This design was run with a modified .lib file in place of the original IHP SG13G2 PDK's. Gate delays, capacitances and power were changed (see the excerpt below), so these are not the results of the original IHP SG13G2. The PDK's .lef, .gds and wire RC files are unchanged.

## config.mk

```make
export PLATFORM = ihp-sg13g2
export DESIGN_NAME = gf_det3_seq_flat
export DESIGN_NICKNAME = d
export VERILOG_FILES = /design/src/rtl/gf_det3_seq_if.sv /design/src/rtl/gf_det3_seq.sv /design/src/flat_wrapper.sv
export SDC_FILE = /design/constraint.sdc
export NUM_CORES = 1
export LEC_CHECK = 0
export BUFFER_PORTS_ARGS = -buffer_cell sg13g2_buf_2
export CAP_MARGIN = 30
export CELL_PAD_IN_SITES_DETAIL_PLACEMENT = 0
export CELL_PAD_IN_SITES_GLOBAL_PLACEMENT = 1
export CORE_ASPECT_RATIO = 0.5
export CORE_MARGIN = 20
export CORE_UTILIZATION = 48
export CTS_BUF_LIST = sg13g2_buf_8 sg13g2_buf_16
export DETAILED_ROUTE_END_ITERATION = 10
export LIB_FILES = /design/modified/sg13g2_stdcell_typ_1p20V_25C.lib
export PLACE_DENSITY_LB_ADDON = 0.1
export SKIP_CTS_REPAIR_TIMING = 1
export SYNTH_ARGS = -nofsm -noshare
export SYNTH_HDL_FRONTEND = slang
export SYNTH_SLANG_ARGS = --single-unit
```

## constraint.sdc

```tcl
create_clock -name clk -period 2.9 [get_ports clk]
set_input_delay 0.58 -clock clk [delete_from_list [all_inputs] [get_ports clk]]
set_output_delay 0.58 -clock clk [all_outputs]
set_load 0.01 [all_outputs]
```

## src/rtl/gf_det3_seq_if.sv

```systemverilog
// Handshake and data bundle for the sequential GF(2^8) 3x3 determinant engine.
//   master: drives the matrix (d1..d9, in_valid) and out_ready; sees results.
//   slave : the engine; drives in_ready, out_valid, det, singular, busy.
// d1..d9 are the matrix elements in row-major order (row 1 = d1 d2 d3).
interface gf_det3_seq_if #(
  parameter int W = 8
);
  logic         in_valid;
  logic         in_ready;
  logic [W-1:0] d1, d2, d3, d4, d5, d6, d7, d8, d9;
  logic         out_valid;
  logic         out_ready;
  logic [W-1:0] det;
  logic         singular;
  logic         busy;

  modport master (
    output in_valid, d1, d2, d3, d4, d5, d6, d7, d8, d9, out_ready,
    input  in_ready, out_valid, det, singular, busy
  );

  modport slave (
    input  in_valid, d1, d2, d3, d4, d5, d6, d7, d8, d9, out_ready,
    output in_ready, out_valid, det, singular, busy
  );
endinterface

```

## src/rtl/gf_det3_seq.sv

```systemverilog
// gf_mul8: combinational GF(2^8) multiplier, polynomial x^8+x^4+x^3+x^2+1.
//   a, b : operands
//   p    : product
//
// gf_det3_seq: 3x3 determinant over GF(2^8) using one shared multiplier,
// nine multiply steps per matrix.
//   clk, rst_n : clock, asynchronous active-low reset
//   bus        : slave side of gf_det3_seq_if (matrix in, det/singular out,
//                valid/ready on both sides, busy while computing)
module gf_mul8 (
  input  logic [7:0] a,
  input  logic [7:0] b,
  output logic [7:0] p
);
  logic [7:0] a_sh;
  logic [7:0] acc;

  always_comb begin
    // NOTE: combinational temporaries use blocking '=' so each loop pass sees
    // the previous pass's value; clocked state always uses '<='.
    a_sh = a;
    acc  = 8'h00;
    for (int i = 0; i < 8; i++) begin
      if (b[i]) acc = acc ^ a_sh;
      // Multiply a_sh by x, folding the x^8 term back in as 0x1D.
      a_sh = {a_sh[6:0], 1'b0} ^ (a_sh[7] ? 8'h1D : 8'h00);
    end
    p = acc;
  end
endmodule

module gf_det3_seq #(
  parameter int W = 8
) (
  input  logic          clk,
  input  logic          rst_n,
  gf_det3_seq_if.slave  bus
);
  typedef enum logic [1:0] {
    IDLE = 2'd0,
    BUSY = 2'd1,
    DONE = 2'd2
  } state_t;

  state_t       state;
  logic [3:0]   step;
  logic [W-1:0] op [9];    // op[0] = d1 ... op[8] = d9
  logic [W-1:0] cof;       // running 2x2 minor
  logic [W-1:0] acc;       // running determinant
  logic [W-1:0] det_q;
  logic         singular_q;
  logic         out_valid_q;
  logic         in_ready_q;
  logic         busy_q;

  logic [W-1:0] mul_a;
  logic [W-1:0] mul_b;
  logic [W-1:0] prod;
  logic [W-1:0] acc_final;

  // Operand mux: two steps build a minor in cof, the third folds
  // (row-1 element * minor) into acc. Characteristic 2, so no signs.
  always_comb begin
    // NOTE: defaults first so every path assigns both outputs; otherwise a
    // latch is inferred for the unlisted step values.
    mul_a = '0;
    mul_b = '0;
    unique case (step)
      4'd0: begin mul_a = op[4]; mul_b = op[8]; end  // d5*d9
      4'd1: begin mul_a = op[5]; mul_b = op[7]; end  // d6*d8
      4'd2: begin mul_a = op[0]; mul_b = cof;   end  // d1*cof
      4'd3: begin mul_a = op[3]; mul_b = op[8]; end  // d4*d9
      4'd4: begin mul_a = op[5]; mul_b = op[6]; end  // d6*d7
      4'd5: begin mul_a = op[1]; mul_b = cof;   end  // d2*cof
      4'd6: begin mul_a = op[3]; mul_b = op[7]; end  // d4*d8
      4'd7: begin mul_a = op[4]; mul_b = op[6]; end  // d5*d7
      4'd8: begin mul_a = op[2]; mul_b = cof;   end  // d3*cof
      default: ;
    endcase
  end

  gf_mul8 u_mul (
    .a (mul_a),
    .b (mul_b),
    .p (prod)
  );

  assign acc_final = acc ^ prod;

  always_ff @(posedge clk or negedge rst_n) begin
    if (!rst_n) begin
      state       <= IDLE;
      step        <= 4'd0;
      // NOTE: the operand bank is small and must come up at 0x00, so it sits
      // in the async reset like every other register here.
      for (int i = 0; i < 9; i++) op[i] <= '0;
      cof         <= '0;
      acc         <= '0;
      det_q       <= '0;
      singular_q  <= 1'b0;
      out_valid_q <= 1'b0;
      in_ready_q  <= 1'b1;
      busy_q      <= 1'b0;
    end else begin
      unique case (state)
        IDLE: begin
          if (bus.in_valid) begin
            op[0]      <= bus.d1;
            op[1]      <= bus.d2;
            op[2]      <= bus.d3;
            op[3]      <= bus.d4;
            op[4]      <= bus.d5;
            op[5]      <= bus.d6;
            op[6]      <= bus.d7;
            op[7]      <= bus.d8;
            op[8]      <= bus.d9;
            cof        <= '0;
            acc        <= '0;
            step       <= 4'd0;
            state      <= BUSY;
            in_ready_q <= 1'b0;
            busy_q     <= 1'b1;
          end
        end

        BUSY: begin
          step <= step + 4'd1;
          unique case (step)
            4'd0, 4'd3, 4'd6: cof <= prod;
            4'd1, 4'd4, 4'd7: cof <= cof ^ prod;
            4'd2, 4'd5:       acc <= acc_final;
            4'd8: begin
              acc         <= acc_final;
              det_q       <= acc_final;
              singular_q  <= (acc_final == '0);
              out_valid_q <= 1'b1;
              busy_q      <= 1'b0;
              state       <= DONE;
            end
            default: begin
              // Unreachable step values recover to IDLE without a result.
              step       <= 4'd0;
              busy_q     <= 1'b0;
              in_ready_q <= 1'b1;
              state      <= IDLE;
            end
          endcase
        end

        DONE: begin
          if (bus.out_ready) begin
            out_valid_q <= 1'b0;
            in_ready_q  <= 1'b1;
            step        <= 4'd0;
            state       <= IDLE;
          end
        end

        default: begin
          out_valid_q <= 1'b0;
          busy_q      <= 1'b0;
          in_ready_q  <= 1'b1;
          step        <= 4'd0;
          state       <= IDLE;
        end
      endcase
    end
  end

  assign bus.in_ready  = in_ready_q;
  assign bus.out_valid = out_valid_q;
  assign bus.det       = det_q;
  assign bus.singular  = singular_q;
  assign bus.busy      = busy_q;
endmodule

```

## src/flat_wrapper.sv

```systemverilog
// flat-port wrapper written by rule: the top's interface ports become plain ports
module gf_det3_seq_flat 
#(
  parameter int W = 8
)
  (clk, rst_n, bus_in_valid, bus_d1, bus_d2, bus_d3, bus_d4, bus_d5, bus_d6, bus_d7, bus_d8, bus_d9, bus_out_ready, bus_in_ready, bus_out_valid, bus_det, bus_singular, bus_busy);
  gf_det3_seq_if #(.W(W)) bus_i ();
  input  logic clk;
  input  logic rst_n;
  input wire logic [$bits(bus_i.in_valid)-1:0] bus_in_valid;
  input wire logic [$bits(bus_i.d1)-1:0] bus_d1;
  input wire logic [$bits(bus_i.d2)-1:0] bus_d2;
  input wire logic [$bits(bus_i.d3)-1:0] bus_d3;
  input wire logic [$bits(bus_i.d4)-1:0] bus_d4;
  input wire logic [$bits(bus_i.d5)-1:0] bus_d5;
  input wire logic [$bits(bus_i.d6)-1:0] bus_d6;
  input wire logic [$bits(bus_i.d7)-1:0] bus_d7;
  input wire logic [$bits(bus_i.d8)-1:0] bus_d8;
  input wire logic [$bits(bus_i.d9)-1:0] bus_d9;
  input wire logic [$bits(bus_i.out_ready)-1:0] bus_out_ready;
  output wire logic [$bits(bus_i.in_ready)-1:0] bus_in_ready;
  output wire logic [$bits(bus_i.out_valid)-1:0] bus_out_valid;
  output wire logic [$bits(bus_i.det)-1:0] bus_det;
  output wire logic [$bits(bus_i.singular)-1:0] bus_singular;
  output wire logic [$bits(bus_i.busy)-1:0] bus_busy;
  assign bus_i.in_valid = bus_in_valid;
  assign bus_i.d1 = bus_d1;
  assign bus_i.d2 = bus_d2;
  assign bus_i.d3 = bus_d3;
  assign bus_i.d4 = bus_d4;
  assign bus_i.d5 = bus_d5;
  assign bus_i.d6 = bus_d6;
  assign bus_i.d7 = bus_d7;
  assign bus_i.d8 = bus_d8;
  assign bus_i.d9 = bus_d9;
  assign bus_i.out_ready = bus_out_ready;
  assign bus_in_ready = bus_i.in_ready;
  assign bus_out_valid = bus_i.out_valid;
  assign bus_det = bus_i.det;
  assign bus_singular = bus_i.singular;
  assign bus_busy = bus_i.busy;
  gf_det3_seq #(.W(W)) u_core (.clk(clk), .rst_n(rst_n), .bus(bus_i));
endmodule
```

## ihp-sg13g2_excerpts/config.mk

```make
# Excerpt of ihp-sg13g2/config.mk
# A value set with ?= is a default, which the design's own settings replace.
export DONT_USE_CELLS += \
sg13g2_lgcp_1 \
sg13g2_sighold \
sg13g2_slgcp_1 \
sg13g2_dfrbp_2
export CORE_MARGIN ?= 17.5
export PLACE_DENSITY ?= 0.65
export MIN_ROUTING_LAYER    ?= Metal2
export MAX_ROUTING_LAYER    ?= Metal5
```

## ihp-sg13g2_excerpts/tech.lef

```lef
# Excerpt of ihp-sg13g2/lef/sg13g2_tech.lef
LAYER Metal2
  TYPE ROUTING ;
  DIRECTION VERTICAL ;
  PITCH 0.48 ;
  WIDTH 0.20 ;
END Metal2
LAYER Metal3
  TYPE ROUTING ;
  DIRECTION HORIZONTAL ;
  PITCH 0.42 ;
  WIDTH 0.20 ;
END Metal3
LAYER Metal4
  TYPE ROUTING ;
  DIRECTION VERTICAL ;
  PITCH 0.48 ;
  WIDTH 0.20 ;
END Metal4
LAYER Metal5
  TYPE ROUTING ;
  DIRECTION HORIZONTAL ;
  PITCH 0.42 ;
  WIDTH 0.20 ;
END Metal5
# Excerpt of ihp-sg13g2/lef/sg13g2_stdcell.lef
SITE CoreSite
  CLASS CORE ;
  SIZE 0.48 BY 3.78 ;
END CoreSite
```

## ihp-sg13g2_excerpts/setRC.tcl

```tcl
# Excerpt of ihp-sg13g2/setRC.tcl
# Resistance in kohm and capacitance in pF, per um of wire. Final timing uses extracted values instead.
set_layer_rc -layer Metal2 -resistance 2.53519E-03 -capacitance 1.69121E-04
set_layer_rc -layer Metal3 -resistance 1.54329E-03 -capacitance 1.82832E-04
set_layer_rc -layer Metal4 -resistance 6.31424E-04 -capacitance 1.66454E-04
set_layer_rc -layer Metal5 -resistance 6.84051E-04 -capacitance 8.57431E-05
set_wire_rc -signal -resistance 2.07259E-03 -capacitance 1.73072E-04
set_wire_rc -clock -resistance 2.48603E-03 -capacitance 1.44812E-04
```

## ihp-sg13g2_excerpts/modified/cells.lib

```liberty
/* Modified .lib (not the original IHP SG13G2 values) */
/* Excerpt of the modified library that the flow read. Cells: for some kinds of gate, the type with
   the most total area after synthesis (run 1). Some cells of the worst setup path after synthesis
   (run 1) are included. Delay tables are given for some arcs of that path, cut to the rows and
   columns near its slews and loads. Where several tables fit an arc's edges, the slowest sets its
   delay; tables that set no delay on this path are left out. The other tables are samples, cut to
   their first index points. Other cells, attributes and tables are omitted. */
/* /design/modified/sg13g2_stdcell_typ_1p20V_25C.lib (modified) */
library (sg13g2_stdcell_typ_1p20V_25C) {
  delay_model : table_lookup;
  capacitive_load_unit (1,pf);
  leakage_power_unit : "1pW";
  time_unit : "1ns";
  voltage_unit : "1V";
  nom_voltage : 1.2;
  power_lut_template (POWER_7x7ds1) {
    variable_1 : input_transition_time;
    variable_2 : total_output_net_capacitance;
  }
  lu_table_template (TIMING_DELAY_7x7ds1) {
    variable_1 : input_net_transition;
    variable_2 : total_output_net_capacitance;
  }
  power_lut_template (passive_POWER_7x1ds1) {
    variable_1 : input_transition_time;
  }
  cell (sg13g2_a221oi_1) {
    area : 14.5152;
    pin (Y) {
      direction : "output";
      function : "!((A1*A2)+(B1*B2)+C1)";
      max_capacitance : 0.3;
      timing () {
        related_pin : "B1";
        timing_sense : negative_unate;
        timing_type : combinational;
        when : "(A1 * !A2 * B2 * !C1)";
        cell_rise (TIMING_DELAY_7x7ds1) {
          index_1 ("0.0186, 0.0966, 0.174");
          index_2 ("0.001, 0.0234");
          values ( \
            "0.120249, 0.373252", \
            "0.153852, 0.410697", \
            "0.178398, 0.443415" \
          );
        }
      }
    }
    pin (A1) {
      direction : "input";
      capacitance : 0.00353019;
    }
    pin (A2) {
      direction : "input";
      capacitance : 0.00357294;
    }
    pin (B1) {
      direction : "input";
      capacitance : 0.00348019;
    }
    pin (B2) {
      direction : "input";
      capacitance : 0.0035945;
    }
    pin (C1) {
      direction : "input";
      capacitance : 0.00339852;
    }
  }
  cell (sg13g2_a22oi_1) {
    area : 10.8486;
    cell_leakage_power : 108.315;
    pin (Y) {
      direction : "output";
      function : "!((A1*A2)+(B1*B2))";
      max_capacitance : 0.3;
    }
    pin (A1) {
      direction : "input";
      capacitance : 0.0036933;
    }
    pin (A2) {
      direction : "input";
      capacitance : 0.00368387;
    }
    pin (B1) {
      direction : "input";
      capacitance : 0.00361507;
    }
    pin (B2) {
      direction : "input";
      capacitance : 0.00358831;
    }
  }
  cell (sg13g2_and2_1) {
    area : 9.072;
    cell_leakage_power : 161.004;
    pin (X) {
      direction : "output";
      function : "(A*B)";
      max_capacitance : 0.3;
    }
    pin (A) {
      direction : "input";
      capacitance : 0.00266969;
    }
    pin (B) {
      direction : "input";
      capacitance : 0.00266293;
    }
  }
  cell (sg13g2_and4_1) {
    area : 14.5152;
    pin (X) {
      direction : "output";
      function : "(A*B*C*D)";
      max_capacitance : 0.3;
      timing () {
        related_pin : "D";
        timing_sense : positive_unate;
        timing_type : combinational;
        cell_fall (TIMING_DELAY_7x7ds1) {
          index_1 ("0.0186, 0.0966");
          index_2 ("0.001, 0.0234, 0.039");
          values ( \
            "0.0868398, 0.15556, 0.19653", \
            "0.132742, 0.202029, 0.243021" \
          );
        }
      }
    }
    pin (A) {
      direction : "input";
      capacitance : 0.00248826;
    }
    pin (B) {
      direction : "input";
      capacitance : 0.00262058;
    }
    pin (C) {
      direction : "input";
      capacitance : 0.00261575;
    }
    pin (D) {
      direction : "input";
      capacitance : 0.00262411;
    }
  }
  cell (sg13g2_buf_1) {
    area : 7.2576;
    cell_leakage_power : 94.8726;
    pin (X) {
      direction : "output";
      function : "A";
      max_capacitance : 0.3;
      timing () {
        related_pin : "A";
        timing_sense : positive_unate;
        timing_type : combinational;
        cell_rise (TIMING_DELAY_7x7ds1) {
          index_1 ("0.0186, 0.0966");
          index_2 ("0.0234, 0.039, 0.0648, 0.108");
          values ( \
            "0.0853331, 0.117579, 0.170806, 0.259717", \
            "0.110429, 0.142727, 0.195871, 0.284918" \
          );
        }
      }
    }
    pin (A) {
      direction : "input";
      capacitance : 0.00314611;
    }
  }
  cell (sg13g2_dfrbpq_1) {
    area : 48.9888;
    cell_leakage_power : 566.673;
    pin (Q) {
      direction : "output";
      function : "IQ";
      max_capacitance : 0.3;
      timing () {
        related_pin : "CLK";
        timing_sense : non_unate;
        timing_type : rising_edge;
        cell_rise (TIMING_DELAY_7x7ds1) {
          index_1 ("0.0186, 0.0966");
          index_2 ("0.001, 0.0234");
          values ( \
            "0.157875, 0.223772", \
            "0.195822, 0.262299" \
          );
        }
      }
    }
    pin (CLK) {
      direction : "input";
      capacitance : 0.00299125;
      internal_power () {
        rise_power (passive_POWER_7x1ds1) {
          index_1 ("0.0186, 0.0966");
          values ( \
            "0.00994212, 0.00959445" \
          );
        }
      }
    }
    pin (D) {
      direction : "input";
      capacitance : 0.00153319;
    }
    pin (RESET_B) {
      direction : "input";
      capacitance : 0.00549359;
    }
    ff (IQ,IQN) {
      clear : "RESET_B'";
      clocked_on : "CLK";
      next_state : "D";
    }
  }
  cell (sg13g2_inv_1) {
    area : 5.4432;
    cell_leakage_power : 47.2524;
    pin (Y) {
      direction : "output";
      function : "!(A)";
      max_capacitance : 0.3;
      timing () {
        related_pin : "A";
        timing_sense : negative_unate;
        timing_type : combinational;
        cell_rise (TIMING_DELAY_7x7ds1) {
          index_1 ("0.0186, 0.0966, 0.174");
          index_2 ("0.001, 0.0234, 0.039");
          values ( \
            "0.0176856, 0.0730113, 0.110198", \
            "0.0342567, 0.109546, 0.148214", \
            "0.042535, 0.138486, 0.181664" \
          );
        }
      }
    }
    pin (A) {
      direction : "input";
      capacitance : 0.00312552;
    }
  }
  cell (sg13g2_mux2_1) {
    area : 18.144;
    cell_leakage_power : 317.777;
    pin (X) {
      direction : "output";
      function : "(!S*A0)+(S*A1)";
      max_capacitance : 0.3;
      timing () {
        related_pin : "S";
        timing_sense : negative_unate;
        timing_type : combinational;
        when : "(A0 * !A1)";
        cell_fall (TIMING_DELAY_7x7ds1) {
          index_1 ("0.0186, 0.0966, 0.174, 0.3294");
          index_2 ("0.001, 0.0234");
          values ( \
            "0.160784, 0.237433", \
            "0.199511, 0.276077", \
            "0.224189, 0.300617", \
            "0.259587, 0.336125" \
          );
        }
      }
      internal_power () {
        related_pin : "S";
        rise_power (POWER_7x7ds1) {
          index_1 ("0.0186, 0.0966, 0.174");
          index_2 ("0.001, 0.0234");
          values ( \
            "0.00535529, 0.00557985", \
            "0.0053014, 0.00551457", \
            "0.005283, 0.00545439" \
          );
        }
      }
    }
    pin (A0) {
      direction : "input";
      capacitance : 0.00264152;
    }
    pin (A1) {
      direction : "input";
      capacitance : 0.00274038;
    }
    pin (S) {
      direction : "input";
      capacitance : 0.00479779;
    }
  }
  cell (sg13g2_nand2_1) {
    area : 7.2576;
    cell_leakage_power : 70.6837;
    pin (Y) {
      direction : "output";
      function : "!(A*B)";
      max_capacitance : 0.3;
      timing () {
        related_pin : "A";
        timing_sense : negative_unate;
        timing_type : combinational;
        cell_fall (TIMING_DELAY_7x7ds1) {
          index_1 ("0.174, 0.3294");
          index_2 ("0.0234, 0.039");
          values ( \
            "0.191138, 0.25668", \
            "0.244297, 0.321187" \
          );
        }
      }
    }
    pin (A) {
      direction : "input";
      capacitance : 0.00357855;
    }
    pin (B) {
      direction : "input";
      capacitance : 0.00369287;
    }
  }
  cell (sg13g2_nor2_1) {
    area : 7.2576;
    cell_leakage_power : 93.7036;
    pin (Y) {
      direction : "output";
      function : "!(A+B)";
      max_capacitance : 0.3;
    }
    pin (A) {
      direction : "input";
      capacitance : 0.00319271;
    }
    pin (B) {
      direction : "input";
      capacitance : 0.00306501;
    }
  }
  cell (sg13g2_nor4_2) {
    area : 21.7728;
    pin (Y) {
      direction : "output";
      function : "!(A+B+C+D)";
      max_capacitance : 0.6;
      timing () {
        related_pin : "C";
        timing_sense : negative_unate;
        timing_type : combinational;
        cell_rise (TIMING_DELAY_7x7ds1) {
          index_1 ("0.0186, 0.0966");
          index_2 ("0.001, 0.0468, 0.078");
          values ( \
            "0.0960641, 0.384831, 0.578495", \
            "0.120923, 0.41226, 0.60651" \
          );
        }
      }
    }
    pin (A) {
      direction : "input";
      capacitance : 0.00604682;
    }
    pin (B) {
      direction : "input";
      capacitance : 0.00600302;
    }
    pin (C) {
      direction : "input";
      capacitance : 0.00595566;
    }
    pin (D) {
      direction : "input";
      capacitance : 0.00581067;
    }
  }
  cell (sg13g2_o21ai_1) {
    area : 9.072;
    cell_leakage_power : 89.9144;
    pin (Y) {
      direction : "output";
      function : "!((A1+A2)*B1)";
      max_capacitance : 0.3;
      timing () {
        related_pin : "A2";
        timing_sense : negative_unate;
        timing_type : combinational;
        cell_rise (TIMING_DELAY_7x7ds1) {
          index_1 ("0.0186, 0.0966");
          index_2 ("0.001, 0.0234, 0.039");
          values ( \
            "0.0643322, 0.238, 0.35611", \
            "0.0966871, 0.277191, 0.395688" \
          );
        }
      }
    }
    pin (A1) {
      direction : "input";
      capacitance : 0.00428187;
    }
    pin (A2) {
      direction : "input";
      capacitance : 0.00424256;
    }
    pin (B1) {
      direction : "input";
      capacitance : 0.00407623;
    }
  }
  cell (sg13g2_or2_1) {
    area : 9.072;
    cell_leakage_power : 116.044;
    pin (X) {
      direction : "output";
      function : "(A+B)";
      max_capacitance : 0.3;
      timing () {
        related_pin : "A";
        timing_sense : positive_unate;
        timing_type : combinational;
        cell_rise (TIMING_DELAY_7x7ds1) {
          index_1 ("0.0186, 0.0966");
          index_2 ("0.001, 0.0234, 0.039");
          values ( \
            "0.054112, 0.117447, 0.159143", \
            "0.0897892, 0.153627, 0.195373" \
          );
        }
      }
    }
    pin (A) {
      direction : "input";
      capacitance : 0.00259219;
    }
    pin (B) {
      direction : "input";
      capacitance : 0.00241198;
    }
  }
  cell (sg13g2_xnor2_1) {
    area : 14.5152;
    cell_leakage_power : 126.599;
    pin (Y) {
      direction : "output";
      function : "!(A^B)";
      max_capacitance : 0.3;
      timing () {
        related_pin : "A";
        timing_sense : non_unate;
        timing_type : combinational;
        cell_rise (TIMING_DELAY_7x7ds1) {
          index_1 ("0.0966, 0.174, 0.3294");
          index_2 ("0.001, 0.0234");
          values ( \
            "0.0614534, 0.163937", \
            "0.0742854, 0.184775", \
            "0.09141, 0.221634" \
          );
        }
      }
      internal_power () {
        related_pin : "B";
        rise_power (POWER_7x7ds1) {
          index_1 ("0.0186, 0.0966");
          index_2 ("0.001, 0.0234, 0.039");
          values ( \
            "0.00692055, 0.00689179, 0.00673478", \
            "0.0066272, 0.00676435, 0.00673102" \
          );
        }
      }
    }
    pin (A) {
      direction : "input";
      capacitance : 0.00713967;
    }
    pin (B) {
      direction : "input";
      capacitance : 0.00646215;
    }
  }
}
```

Results with the modified .lib:
# [The excerpt's cells in the synthesized netlist (run 1)]
[synth_cell_usage] cell_type="dfrbpq_1" count=106 area_um2=5192.8
[synth_cell_usage] cell_type="mux2_1" count=92 area_um2=1669.2
[synth_cell_usage] cell_type="xnor2_1" count=75 area_um2=1088.6
[synth_cell_usage] cell_type="o21ai_1" count=63 area_um2=571.5
[synth_cell_usage] cell_type="nand2_1" count=70 area_um2=508.0
[synth_cell_usage] cell_type="nor2_1" count=59 area_um2=428.2
[synth_cell_usage] cell_type="a22oi_1" count=31 area_um2=336.3
[synth_cell_usage] cell_type="buf_1" count=44 area_um2=319.3
[synth_cell_usage] cell_type="a221oi_1" count=13 area_um2=188.7
[synth_cell_usage] cell_type="inv_1" count=27 area_um2=147.0
[synth_cell_usage] cell_type="and2_1" count=15 area_um2=136.1
[synth_cell_usage] cell_type="nor4_2" count=1 area_um2=21.8
[synth_cell_usage] cell_type="or2_1" count=2 area_um2=18.1
[synth_cell_usage] cell_type="and4_1" count=1 area_um2=14.5
[synth_cell_usage] cell_type="other types (18)" count=161 area_um2=1692.8
[synth_cell_usage] cell_type="total" count=760 area_um2=12333.1

# [Worst setup path after synthesis (run 1), arc by arc]
# No wires, ideal clock.
[synth_launch] kind="flip-flop to flip-flop" launch_clock_arrival_ns=0.0000
[synth_arcs] cell_type="dfrbpq_1" arc="CLK->Q" edges="rise->rise" input_slew_ns=0.0000 load_pF=0.0122 cell_delay_ns=0.1816 t_out_ns=0.1816
[synth_arcs] cell_type="buf_2" arc="A->X" edges="rise->rise" input_slew_ns=0.0606 load_pF=0.0344 cell_delay_ns=0.0946 t_out_ns=0.2762
[synth_arcs] cell_type="buf_2" arc="A->X" edges="rise->rise" input_slew_ns=0.0597 load_pF=0.0381 cell_delay_ns=0.0984 t_out_ns=0.3746
[synth_arcs] cell_type="mux2_1" arc="S->X" edges="rise->fall" input_slew_ns=0.0648 load_pF=0.0035 cell_delay_ns=0.1923 t_out_ns=0.5669
[synth_arcs] cell_type="a221oi_1" arc="B1->Y" edges="fall->rise" input_slew_ns=0.0429 load_pF=0.0071 cell_delay_ns=0.2003 t_out_ns=0.7672
[synth_arcs] cell_type="nand2_1" arc="A->Y" edges="rise->fall" input_slew_ns=0.1996 load_pF=0.0257 cell_delay_ns=0.2100 t_out_ns=0.9772
[synth_arcs] cell_type="xnor2_1" arc="A->Y" edges="fall->rise" input_slew_ns=0.1715 load_pF=0.0032 cell_delay_ns=0.0846 t_out_ns=1.0618
[synth_arcs] cell_type="buf_1" arc="A->X" edges="rise->rise" input_slew_ns=0.0541 load_pF=0.0434 cell_delay_ns=0.1382 t_out_ns=1.2000
[synth_arcs] cell_type="mux2_1" arc="S->X" edges="rise->fall" input_slew_ns=0.1366 load_pF=0.0088 cell_delay_ns=0.2388 t_out_ns=1.4388
[synth_arcs] cell_type="and4_1" arc="D->X" edges="fall->fall" input_slew_ns=0.0601 load_pF=0.0059 cell_delay_ns=0.1264 t_out_ns=1.5652
[synth_arcs] cell_type="nor4_2" arc="C->Y" edges="fall->rise" input_slew_ns=0.0388 load_pF=0.0074 cell_delay_ns=0.1429 t_out_ns=1.7080
[synth_arcs] cell_type="xor2_1" arc="A->X" edges="rise->rise" input_slew_ns=0.1353 load_pF=0.0198 cell_delay_ns=0.1746 t_out_ns=1.8826
[synth_arcs] cell_type="xor2_1" arc="B->X" edges="rise->rise" input_slew_ns=0.1457 load_pF=0.0071 cell_delay_ns=0.1166 t_out_ns=1.9992
[synth_arcs] cell_type="and3_1" arc="A->X" edges="rise->rise" input_slew_ns=0.0670 load_pF=0.0039 cell_delay_ns=0.1373 t_out_ns=2.1365
[synth_arcs] cell_type="nand4_1" arc="D->Y" edges="rise->fall" input_slew_ns=0.0418 load_pF=0.0040 cell_delay_ns=0.1089 t_out_ns=2.2454
[synth_arcs] cell_type="o21ai_1" arc="A2->Y" edges="fall->rise" input_slew_ns=0.0842 load_pF=0.0015 cell_delay_ns=0.0957 t_out_ns=2.3411
[synth_capture] arrival_ns=2.3411 required_ns=2.7673 path_slack_ns=0.4262

Results with the modified .lib:
==> results.json, run 1 <==
{
  "outcome": "finished, violations left",
  "failed_checks": "fanout limit",
  "gp_congestion": 0.5116,
  "die_h_um": 153.4,
  "die_area_um2": 40900,
  "die_w_um": 266.7,
  "tritoncts": "done",
  "path_clk_slew_ps": 20,
  "cp_max_fo": 8,
  "fmax_ghz": 0.3634,
  "vias": 5789,
  "io-pin-count": 88,
  "area_growth_syn_to_layout_pct": 16.74,
  "post-place-ws_ps": 194.5,
  "diodes": 0,
  "via_per_inst": 6.185,
  "grt_pass1_wl_mm": 42.16,
  "rrSetupSlack_ps": 150,
  "cts_buffer_depth": 2,
  "min_from": "u_core.bus.det[5]",
  "rsz0062_at_grt": "false",
  "dr.pass1.iters": 6,
  "cp-end-kind": "register",
  "min_path_cells": 2,
  "grt_max_degree": 17,
  "antenna_left": 0,
  "crit_required_ps": 3010,
  "antenna_found_initial": 0,
  "ys_warn_count": 1,
  "cts_buffers": 17,
  "io_buffer_count": 87,
  "hold_end": "u_core.bus.det[5]",
  "setup_ws_ps": 148.0,
  "fin_tns_setup_ps": 0,
  "drt-wirelength-per-cell_um": 29.17,
  "critical_path_class": "register to register",
  "slew_headroom_pct": 78.94,
  "worstRegToRegCells": 18,
  "mostFrequentLayoutCells": "buf_1, dfrbpq_1, buf_2",
  "syn_avg_cell_area_um2": 16.23,
  "tightestPinTransition_ps": 528.2,
  "htreeDepth": 4,
  "cts_root_buf": "buf_8",
  "seq_area_frac_synth_pct": 42.10,
  "final_common_cell": "buf_1",
  "period_needed_ps": 2752,
  "gr-total-overflow": 0,
  "reg2reg_from": "u_core.step[2]",
  "r2r_end": "u_core.bus.singular",
  "taps": 0,
  "drv_cap": 0,
  "syn_area_um2": 12330,
  "synth_cell_type_count": 32,
  "synthCells": 760,
  "cp.arrival_ps": 2860,
  "fin_skew_ps": 18.08,
  "drive_gt1_share_pct": 13.35,
  "placed_cells": 906,
  "startpoint_type": "register",
  "drv_slew": 0,
  "hpwl_mm": 22.12,
  "clkSinkCount": 106,
  "drv_fanout": 1,
  "wirelength_mm": 27.30,
  "clkLatencyLatePin_ps": 260,
  "drtIter0Drc": 295,
  "syn-num-nets": 836,
  "ys_ff_latch": 106,
  "fin_util_pct": 58.10,
  "setup_violations": 0,
  "fin_cells": 936,
  "final-hold-violation-count": 0,
  "nNetsFinal": 1008,
  "period_share_pct": 94.90,
  "drc_errors": 0,
  "grt_pass1_vias": 6222,
  "grt_usage_pct": 8.880,
  "rows": 29,
  "core_um2": 24780,
  "initial_core_util_pct": 49.77,
  "hold_path_class": "register to register"
}
==> metal layers <==
metal	up-vias	global-route usage, %	routed length, µm	part of all wire [%]
Metal5	-	0	17	0.062
Metal4	2	0.1392	661	2.4
Metal3	113	15.84	13300	49
Metal2	2620	19.98	13330	49
Metal1	3054	-	-	-
==> kinds of logic (layout without fill, tap and decap cells) <==
| kind of cell | after synthesis | after routing | share of synthesized area [%] |
|---|---|---|---|
| compound gates | 148 | 148 | 12.41 |
| simple gates | 244 | 244 | 16.71 |
| buf+inv | 85 | 261 | 4.855 |
| flops | 106 | 106 | 42.10 |
| xor+xnor | 83 | 83 | 9.769 |
| mux | 94 | 94 | 14.15 |
==> cell type report <==
| type | instances | area, µm² |
|---|---|---|
| clock inverters | 6 | 32.66 |
| clock buffers | 17 | 749.3 |
| repair buffers | 211 | 1733 |
| fillers | 1349 | 10380 |
| multi-input cells | 569 | 6545 |
| flip-flops and latches | 106 | 5193 |
| inverters | 27 | 147.0 |
==> stage by stage <==
step,hold WS [ps],area [µm²]
after global routing,310.9,14400
after floorplan,286.2,12330
after detailed placement,290.4,13540
after global placement,286.5,13540
after CTS,297.1,14320
final,293.7,14400
==> synthesized netlist by cell type (all sizes together) <==
cell type  number  area, µm²
nor4            5      65.32
nor3           14      127.0
nand3b          4      50.80
a22oi          31      336.3
dfrbpq        106       5193
nor2b          26      235.9
a221oi         13      188.7
nand4           5      54.43
and4            1      14.52
nand2          71      518.9
buf            58      451.8
and3            6      76.20
a21o           14      177.8
and2           15      136.1
a21oi          27      255.8
inv            27      147.0
nand3          25      226.8
nand2b          8      72.58
mux2           92       1669
o21ai          63      571.5
or2             2      18.14
nor2           61      450.0
xor2            8      116.1
xnor2          75       1089
mux4            2      76.20
or4             1      14.52
==> state kept, by name, summed over array words and instances, names as in the netlist <==
| name | cells |
|---|---|
| u_core.acc | 8 |
| u_core.bus.busy | 1 |
| u_core.bus.det | 8 |
| u_core.bus.in_ready | 1 |
| u_core.bus.out_valid | 1 |
| u_core.bus.singular | 1 |
| u_core.cof | 8 |
| u_core.op | 72 |
| u_core.state | 2 |
| u_core.step | 4 |
==> critical path: stages (launching register included) <==
cell	delay [ps]
dfrbpq_1	250
buf_2	110
buf_1	80
and3_1	100
a21o_1	140
a221oi_1	210
buf_1	120
nand2_1	110
buf_2	130
buf_1	110
mux2_1	180
a22oi_1	180
xor2_1	140
xnor2_1	100
xnor2_1	130
xnor2_1	110
and3_1	160
nand4_1	130
o21ai_1	120
==> how the worst max path moves through the flow <==
stage / start / endpoint / slack (ps) / cells past startpoint
floorplan: u_core.step[2] / u_core.bus.singular / 430 / 15
global placement: u_core.step[2] / u_core.bus.singular / 260 / 18
detailed placement: u_core.step[0] / u_core.bus.singular / 190 / 15
CTS: u_core.step[0] / u_core.bus.singular / 170 / 15
global route: u_core.step[2] / u_core.bus.singular / 20 / 18
finish: u_core.step[2] / u_core.bus.singular / 150 / 18
Power of run 1 is left out: the tool's default activity adds up to more than one toggle a clock period on the data nets, which glitch-free logic cannot reach.
==> run 2, diff against run 1 <==
Settings changed: ABC_AREA set to 1, CORE_UTILIZATION 48 to 47, CTS_CLUSTER_SIZE set to 7, PLACE_DENSITY set to 0.87, PLACE_DENSITY_LB_ADDON 0.1 to not set.
Results with the modified .lib:
==> run 2 against run 1 <==
  * Highest routed layer is now Metal4
  * Sequential share of layout area is 5.4 points higher
  * Area after synthesis shrank 12%
  * Die area is 7.9% lower
  * Critical path depth unchanged
  * Non-clock buffer count fell by 81
  * Routed wire length down 24%
  * The run still ends with fanout limit unresolved
  * Cell count down 18%
  * Synthesized cell count shrank 15%
  * First-iteration DRC count is 43% lower
  * Maximum frequency up 5.2%
==> results.json, run 2 <==
{
  "outcome": "finished, violations left",
  "failed_checks": "fanout limit",
  "period_needed_ps": 2615,
  "yosys.area.top_type_share_pct": 47.72,
  "gr-total-overflow": 0,
  "ys_top_cells_by_area": "dfrbpq_1, mux2_1, xnor2_1, nand2_1, nor2_1",
  "drc_errors": 0,
  "via_per_inst": 5.838,
  "core_um2": 21900,
  "reg2reg_from": "u_core.step[3]",
  "path_clk_slew_ps": 20,
  "tritoncts": "done",
  "drt-wirelength-per-cell_um": 27.02,
  "ys_warn_count": 1,
  "rsz0062_at_grt": "false",
  "synth_cell_type_count": 26,
  "fillers": 1157,
  "hpwl_mm": 16.94,
  "drv_slew": 0,
  "final_common_cell": "nand2_1",
  "clkLatencyLatePin_ps": 250,
  "critical_path.max_stage_delay_ps": 300,
  "fin_skew_ps": 6.919,
  "tightestPinTransition_ps": 726.3,
  "diodes": 0,
  "ys_ff_latch": 106,
  "grt_pass1_wl_mm": 32.51,
  "drtIter0Drc": 169,
  "dr.pass1.iters": 4,
  "largest_register_ff_count": 72,
  "crit_chain": "nor2_2 > buf_1 > nand2_2 > nand2_2 > nand2_2 > nand3_1 > nor2_2 > xnor2_1 > xnor2_1 > nand2_1 > xnor2_1 > xnor2_1 > xnor2_1 > xnor2_1 > nand3_1 > nor2b_1 > nand3_1 > nand2_1",
  "cts_buffers": 17,
  "mostFrequentLayoutCells": "nand2_1, dfrbpq_1, buf_2",
  "clkSinkCount": 106,
  "syn_area_um2": 10880,
  "period_share_pct": 90.18,
  "fin_tns_setup_ps": 0,
  "grt_pass1_vias": 4830,
  "cp-end-kind": "register",
  "synth-main-ff-cell": "dfrbpq_1",
  "cp.arrival_ps": 2750,
  "antenna_found_initial": 0,
  "syn-num-nets": 720,
  "drv_cap": 0,
  "io_buffer_count": 87,
  "yosysTopAreaCell": "dfrbpq_1",
  "drive_gt1_share_pct": 16.08,
  "cpMaxStageDelayCell": "xnor2_1",
  "seq_area_frac_synth_pct": 47.72,
  "die_area_um2": 37670,
  "taps": 0,
  "regMostFlops": "u_core.op",
  "cts_buffer_depth": 2,
  "vias": 4501,
  "grt_max_degree": 17,
  "fmax_ghz": 0.3824,
  "synth.cells.most_frequent": "nand2_1, dfrbpq_1, xnor2_1",
  "cts_root_buf": "buf_8",
  "htreeDepth": 4,
  "multiInputGateArea_um2": 5215,
  "rows": 27,
  "syn_avg_cell_area_um2": 16.90,
  "slew_headroom_pct": 71.03,
  "critical_path_class": "register to register",
  "startpoint_type": "register",
  "die_w_um": 255.2,
  "drv_fanout": 1,
  "hold_path_class": "register to register",
  "gp_congestion": 0.5073,
  "final-hold-violation-count": 0,
  "initial_core_util_pct": 49.70,
  "grt_usage_pct": 7.483,
  "regArea_um2": 5193,
  "path_common_cell": "xnor2_1",
  "crit_path_start": "u_core.step[3]",
  "antenna_left": 0,
  "crit_required_ps": 3030,
  "yosysMostFrequentCell": "nand2_1",
  "setup_violations": 0,
  "cp_max_fo": 8,
  "wirelength_mm": 20.83,
  "min_from": "u_core.bus.singular",
  "die_h_um": 147.6,
  "area_growth_syn_to_layout_pct": 15.09,
  "io-pin-count": 88,
  "synthCells": 644,
  "nNetsFinal": 843
}
[run 2: layout make-up]
class | instances | share of cell area [%]
clock inverters | 6 | 0.2608
repair buffers | 130 | 8.793
flip-flops and latches | 106 | 41.46
clock buffers | 17 | 5.983
inverters | 41 | 1.869
multi-input cells | 471 | 41.63
[run 2: cell families after synthesis]
family          after synthesis  share of synthesized area, %
mux                          75                         12.50
simple gates                269                         20.02
buf+inv                      67                         4.401
xor+xnor                     94                         12.54
compound gates               33                         2.818
flops                       106                         47.72
[run 2: final timing paths]
kind | to | slack [ps] | depth (start not counted)
min in group asynchronous | u_core.op[61] | 520 | 1
hold / removal | u_core.bus.singular | 310 | 2
hold reg to reg | u_core.bus.singular | 310 | 2
setup reg to reg | u_core.bus.singular | 280 | 18
setup / recovery | u_core.bus.singular | 280 | 18
max in group asynchronous | u_core.acc[7] | 1690 | 5
[run 2: per-stage QoR]
step	area, µm²	util, %	instances	hold slack [ps]	setup slack (ps)
global placement	11740	53.61	748	299.6	357.3
finish	12520	57.20	771	311.9	284.7
detailed placement	11740	53.61	748	305.6	296.5
global route	12520	57.20	771	322.8	60.84
floorplan	10880	-	644	287.8	899.9
CTS	12520	57.18	771	312.5	301.2
[run 2: per-layer routing]
metal / up-vias / wire [µm] / part of all wire, % / global-route usage (%)
Metal1: 2397 / - / - / -
Metal2: 2031 / 11240 / 54 / 18.62
Metal3: 73 / 9223 / 44 / 12.05
Metal4: 0 / 367 / 1.8 / 0.03531
Metal5: - / 0 / 0 / 0
[run 2: critical path, delay by kind of cell (launching register included)]
kind                   cells  cell delay (ps)
AND/OR/NAND/NOR           11             1120
flip-flops                 1              290
XOR/XNOR                   6              970
buffers and inverters      1              130
Power of run 2 is left out for the same reason.
